==> config.mk <==
export PLATFORM = asap7
export DESIGN_NAME = spi_ram
export DESIGN_NICKNAME = d
export VERILOG_FILES = /design/src/rtl/spi_ram.sv
export SDC_FILE = /design/constraint.sdc
export NUM_CORES = 2
export LEC_CHECK = 0
export BUFFER_PORTS_ARGS = -buffer_cell BUFx3_ASAP7_75t_R
export CAP_MARGIN = 30
export CORE_ASPECT_RATIO = 0.5
export CORE_MARGIN = 1
export CORE_UTILIZATION = 65
export CORNER = BC
export DETAILED_ROUTE_END_ITERATION = 10
export PLACE_DENSITY = 0.84
export SYNTH_ARGS = -nofsm -noshare
export SYNTH_HDL_FRONTEND = slang
export SYNTH_SLANG_ARGS = --single-unit
==> constraint.sdc <==
# times in ps, capacitances in fF
create_clock -name clk -period 560 [get_ports clk]
set_input_delay 112 -clock clk [delete_from_list [all_inputs] [get_ports clk]]
set_output_delay 112 -clock clk [all_outputs]
set_load 5 [all_outputs]
==> src/rtl/spi_ram.sv <==
// SPI-slave backing RAM: decodes 10-bit words into write/read address and data commands.
// Latency 1 cycle from rx_valid to dout/tx_valid/cmd_err; no backpressure, a word is accepted every cycle.
module spi_ram #(
  parameter int MEM_DEPTH = 256,
  parameter int ADDR_SIZE = 8
) (
  input  logic       clk,
  input  logic       rst_n,
  input  logic [9:0] din,
  input  logic       rx_valid,
  output logic [7:0] dout,
  output logic       tx_valid,
  output logic       cmd_err
);

  typedef enum logic [1:0] {
    CMD_WR_ADDR = 2'b00,
    CMD_WR_DATA = 2'b01,
    CMD_RD_ADDR = 2'b10,
    CMD_RD_DATA = 2'b11
  } cmd_t;

  cmd_t                 cmd;
  logic [ADDR_SIZE-1:0] addr_in;
  logic [ADDR_SIZE-1:0] wr_addr;
  logic [ADDR_SIZE-1:0] rd_addr;
  logic                 wr_vld;
  logic                 rd_vld;
  logic                 wr_in_range;
  logic                 rd_in_range;
  logic                 wr_en;
  logic [7:0]           rd_dat;

  logic [7:0] mem [MEM_DEPTH];

  assign cmd     = cmd_t'(din[9:8]);
  assign addr_in = din[ADDR_SIZE-1:0];

  // Addresses past MEM_DEPTH are legal on the wire but map to no storage.
  assign wr_in_range = (32'(wr_addr) < MEM_DEPTH);
  assign rd_in_range = (32'(rd_addr) < MEM_DEPTH);

  assign wr_en  = rst_n && rx_valid && (cmd == CMD_WR_DATA) && wr_in_range;
  assign rd_dat = rd_in_range ? mem[rd_addr] : 8'h00;

  // Storage is deliberately outside reset so contents survive rst_n.
  always_ff @(posedge clk) begin
    if (wr_en) begin
      mem[wr_addr] <= din[7:0];
    end
  end

  always_ff @(posedge clk) begin
    if (!rst_n) begin
      dout     <= 8'h00;
      tx_valid <= 1'b0;
      cmd_err  <= 1'b0;
      wr_addr  <= '0;
      rd_addr  <= '0;
      wr_vld   <= 1'b0;
      rd_vld   <= 1'b0;
    end else begin
      tx_valid <= 1'b0;
      cmd_err  <= 1'b0;
      if (rx_valid) begin
        unique case (cmd)
          CMD_WR_ADDR: begin
            wr_addr <= addr_in;
            wr_vld  <= 1'b1;
          end
          CMD_WR_DATA: begin
            wr_vld  <= 1'b0;
            cmd_err <= !wr_vld;
          end
          CMD_RD_ADDR: begin
            rd_addr <= addr_in;
            rd_vld  <= 1'b1;
          end
          CMD_RD_DATA: begin
            dout     <= rd_dat;
            tx_valid <= 1'b1;
            rd_vld   <= 1'b0;
            cmd_err  <= !rd_vld;
          end
        endcase
      end
    end
  end

endmodule

# Yosys cells after proc, flatten, opt, wreduce, memory -nomap -nowiden
# Memories as Yosys holds them, arrays and structs flattened. A register that Yosys moved wholly into a read port is not among the register bits.
# Index checks and enable logic that the tools add are counted.
# Widths: inputs -> output; s select.
# word_totals
ff_bits	20
latch_bits	0
ram_bits	2048
rom_bits	0
input_bits	13
output_inout_bits	10
elab_cells	30
memories	1
# classes
n_addsub	0
mul	0
n_div	0
order_cmp	0
n_eq_ne	3
shifts	0
muxes	6
bitwise	0
reduce_logical	14
# memory_table
name	words	word_bits	read_ports	rd_ports_with_merged_regs	write_ports	line_no	source
mem	256	8	1	1	1	34	logic [7:0] mem [MEM_DEPTH];
# ops
op	count
$reduce_and 2->1	6
$pmux 1 s2	3
$eq 2x2->1 const B	2
$reduce_bool 2->1	2
$logic_not 1->1	3
$mux 1	3
$eq 2x1->1 const B	1
$logic_and 1x1->1	2
$logic_not 2->1	1

# Logic depth before layout (Yosys ltp)
# logic_depth
word_depth	4
depth_mapped	12
ltp_nobuf	8

# Least setup slack after synthesis
# No wires, ideal clock.
# synth_timing
kind	input to register
start	input port din[9]
end	memory mem[21][7]
setup_time_ps	15.1
arrival_time_ps	316.5
required_time_ps	544.9
path_slack_ps	228.4
stages	10
path_buffers	5
cell_sequence	INVx1 > AND4x1 > AND3x1 > BUFx2 > BUFx3 > BUFx2 > AND3x1 > BUFx2 > BUFx2 > OA21x2
# synth_via
elab_chain_len	4
# synth_lines
element	line_no	source
start, declared	9	input logic [9:0] din,
$eq 2x1->1	43	assign wr_en = rst_n && rx_valid && (cmd == CMD_WR_DATA) && wr_in_range;
$logic_and 1x1->1	43	
$mux 1	48	if (wr_en) begin
$mux 1 (implied by the code)	49	mem[wr_addr] <= din[7:0];
end, declared	34	
# Every way passes these cells.

==> summary.txt <==
Run status
  • Status: finished, violations left
  • Failing checks: max-slew violations

Layout
  • Final nets: 10100
  • Layout Utilization: 65.1%
  • Share of layout cells above drive strength 1: 30.3%
  • ANT cells: 0
  • # fillers: 10500
  • P&R area growth vs syn: -0.372%
  • Fin area: 0.00142 sq mm

Worst setup path
  • RR Startpoint: rd_addr[1]$_SDFFE_PN0P_
  • CP Launch Type: flop
  • Critical path arrival: 561 ps
  • Crit Path Max Fanout: 134
  • Critical path endpoint: dout[5]$_SDFFE_PN0P_
  • R2R depth: 8
  • CP Data Required Time: 635 ps
  • Crit path kind: flop to flop
  • CP Launch Point: rd_addr[1]$_SDFFE_PN0P_
  • Reg2Reg Capture Point: dout[5]$_SDFFE_PN0P_
  • Setup crit end kind: flop
  • Reg2reg setup slack: 74 ps

Clocking
  • CTS H-tree lvls: 3
  • Worst-skew pair later-pin latency: 93 ps
  • CTS tree: built
  • Post-CTS Setup Inserts: 0
  • CTS sink cnt: 2076
  • Hold-fix buffers at CTS: 0
  • CTS Buffer Depth: 3
  • Reg clk slew, reported paths: 17 ps
  • CTS Root Cell: BUFx16f
  • CTS Buf Count: 91
  • PostCTS Resize Cnt: 0

Global route
  • Largest net degree at the start of global routing: 135
  • First-pass GRT wire length: 48400 microns
  • Vias in the first global route: 82000
  • Global route overflow: 0
  • GRT Util Overall: 16.0%

Floorplanning
  • Die H: 35.1 microns
  • Die Wd: 68.2 microns
  • Num rows: 122
  • Initial Utilization: 65.3%
  • Total I/O pin count: 23
  • Core Region: 0.00218 sq mm
  • Die area: 0.00239 sq mm

Routing
  • Routed len/inst: 3.14 microns
  • DR iter-0 viols: 2812
  • DRC: 0
  • Total vias in the final route: 95900
  • Overall routed net length: 33100 microns
  • DRT Pass-1 Iters: 6
  • Vias per inst: 9.09
  • Post-route ant nets: 0

STA
  • RSZ-0062 raised after global routing: false
  • Final count of negative-setup-slack endpoints: 0
  • Worst rel slew slack: -3.62%
  • Setup_tns: 0 ps
  • Minimum hold slack: 39.0 ps
  • Slew Viols, Final: 20
  • Fin. Hold Viols: 0
  • Clock skew: 15.1 ps
  • Fin crit share: 86.9%
  • Fmax: 2060 MHz
  • Minimum clock period: 486 ps
  • Worst Max-Slew Pin Slew: 332 ps

Yosys
  • Post-synth top area cell: DFFHQNx1
  • YS warnings: 1
  • Synthesized area: 0.00142 sq mm
  • Synth top area share: 42.6%
  • Largest cells by area after synthesis: DFFHQNx1 (43%), NAND2x1 (12%), OA21x2 (9.0%)
  • Distinct cells, synth: 33
  • Synth Net Count: 11000
  • Post-Synthesis Cells: 11000
  • Register area share after synthesis: 42.6%
  • Yosys reg bits: 2076
  • Mean area per synthesized cell: 0.129 sq um

Power
  • LEAKAGE: 1010 nW
  • Max IR drop VDD: 5500 uV
  • Final Power: 11.3 mW
  • Pwr dens: 7980 mW/mm^2

Place
  • Routability cong.: 0.605
  • Area post-placement: 0.00137 sq mm
  • HPWL Detailed: 20300 microns
  • IO buf count: 22

Min path
  • Hold Path Class: flop to flop
  • Hold path depth: 1

Flow run
  • Max-cap viol count: 0
[state kept, by name, summed over array words and instances (netlist names)]
name      flops
mem        2048
dout          8
rd_addr       8
wr_addr       8
cmd_err       1
rd_vld        1
tx_valid      1
wr_vld        1
[report_power, final]
part	switching [mW]	total (mW)	internal [mW]
Combinational	0.572	1.01	0.438
Sequential	0.0650	5.74	5.67
Clock	1.96	4.56	2.60
[cell type report]
cell class | count | area [sq um] | share of cell area [%]
Clock buffer | 138 | 48.4 | 3.42
Inverter | 516 | 22.9 | 1.61
Sequential cell | 2076 | 605 | 42.7
Tap cell | 368 | 10.7 | 0.757
Clock inverter | 24 | 2.51 | 0.177
Multi-Input combinational cell | 7256 | 709 | 50.0
Timing Repair Buffer | 172 | 18.7 | 1.32
[metal layers]
layer	vias to the layer above	wire length, microns	track usage, %
M5	30	604	2.00
M1	35000	-	-
M4	552	5810	6.05
M6	6	38	0
M2	52800	11300	39.2
M3	7606	15300	31.2
M7	-	5	0.00464
[cells by family (layout without fill, tap and decap cells)]
| family | Yosys count | count (layout) | share of synthesized area, % |
|---|---|---|---|
| buf+inv | 1671 | 850 | 7.64 |
| compound gates | 3585 | 3585 | 27.1 |
| simple gates | 3671 | 3671 | 22.7 |
| flops | 2076 | 2076 | 42.6 |
[how the worst min path moves through the flow]
stage,start,endpoint
global placement,mem[47][0]$_DFFE_PP_,mem[47][0]$_DFFE_PP_
finish,mem[47][0]$_DFFE_PP_,mem[47][0]$_DFFE_PP_
floorplan,mem[47][0]$_DFFE_PP_,mem[47][0]$_DFFE_PP_
global route,mem[47][0]$_DFFE_PP_,mem[47][0]$_DFFE_PP_
CTS,rx_valid,rd_vld$_SDFFE_PN0P_
detailed placement,mem[47][0]$_DFFE_PP_,mem[47][0]$_DFFE_PP_
[metrics by stage]
| stage | cells | setup WS [ps] |
|---|---|---|
| final | 10600 | 73.6 |
| after global routing | 10600 | 74.2 |
| after CTS | 10600 | 113 |
| after detailed placement | 10400 | 118 |
| after global placement | 10400 | 120 |
| after floorplan | 11000 | 228 |
[layout by cell type, fill, tap and decap left out, types with 5 or more instances in the layout]
cell type     n
NAND2x1    1894
NOR2x1      786
AND3x1      114
OR4x1        90
OA221x2      23
BUFx3       110
BUFx24       98
OR5x1         8
OR3x1        68
AO32x1       25
INVx1       510
BUFx4f       15
AOI21x1      27
BUFx5         7
OA33x2       62
AO21x1     1107
INVx3        20
AND2x2      283
OR2x2       414
BUFx12       13
BUFx6f       54
BUFx2        12
AO221x1      66
OA211x2     649
INVx5         5
DFFHQNx1   2071
OA21x2     1258
AND4x1        8
AO33x2       49
AOI211x1    165
OAI21x1     150
[worst max-delay path: stages, from the launching register on]
cell and delay, ps:
DFFHQNx3 86, BUFx24 46, OA211x2 94, AOI211x1 15
OA33x2 26, AO21x1 27, OA211x2 25, OR2x2 17
AO221x1 18
[synth_stat cells]
library cell,number
OA211x2,649
AND4x1,8
OA21x2,1258
OR5x1,8
OR4x1,90
BUFx6f,6
AOI21x1,27
NAND2x1,1894
INVx1,515
OA33x2,62
AO32x1,25
BUFx2,1071
OR2x2,414
BUFx12f,1
OR3x1,68
NOR2x1,787
DFFHQNx1,2076
AO21x1,1107
BUFx3,71
BUFx4f,6
NOR3x1,4
OA221x2,23
OAI21x1,150
AOI221x1,1
AO221x1,66
INVx4,1
AOI211x1,165
AND3x1,114
AND2x2,283
AO211x2,2
OA31x2,1
NAND3x1,1
AO33x2,49
(Power assumes the default switching activity.)
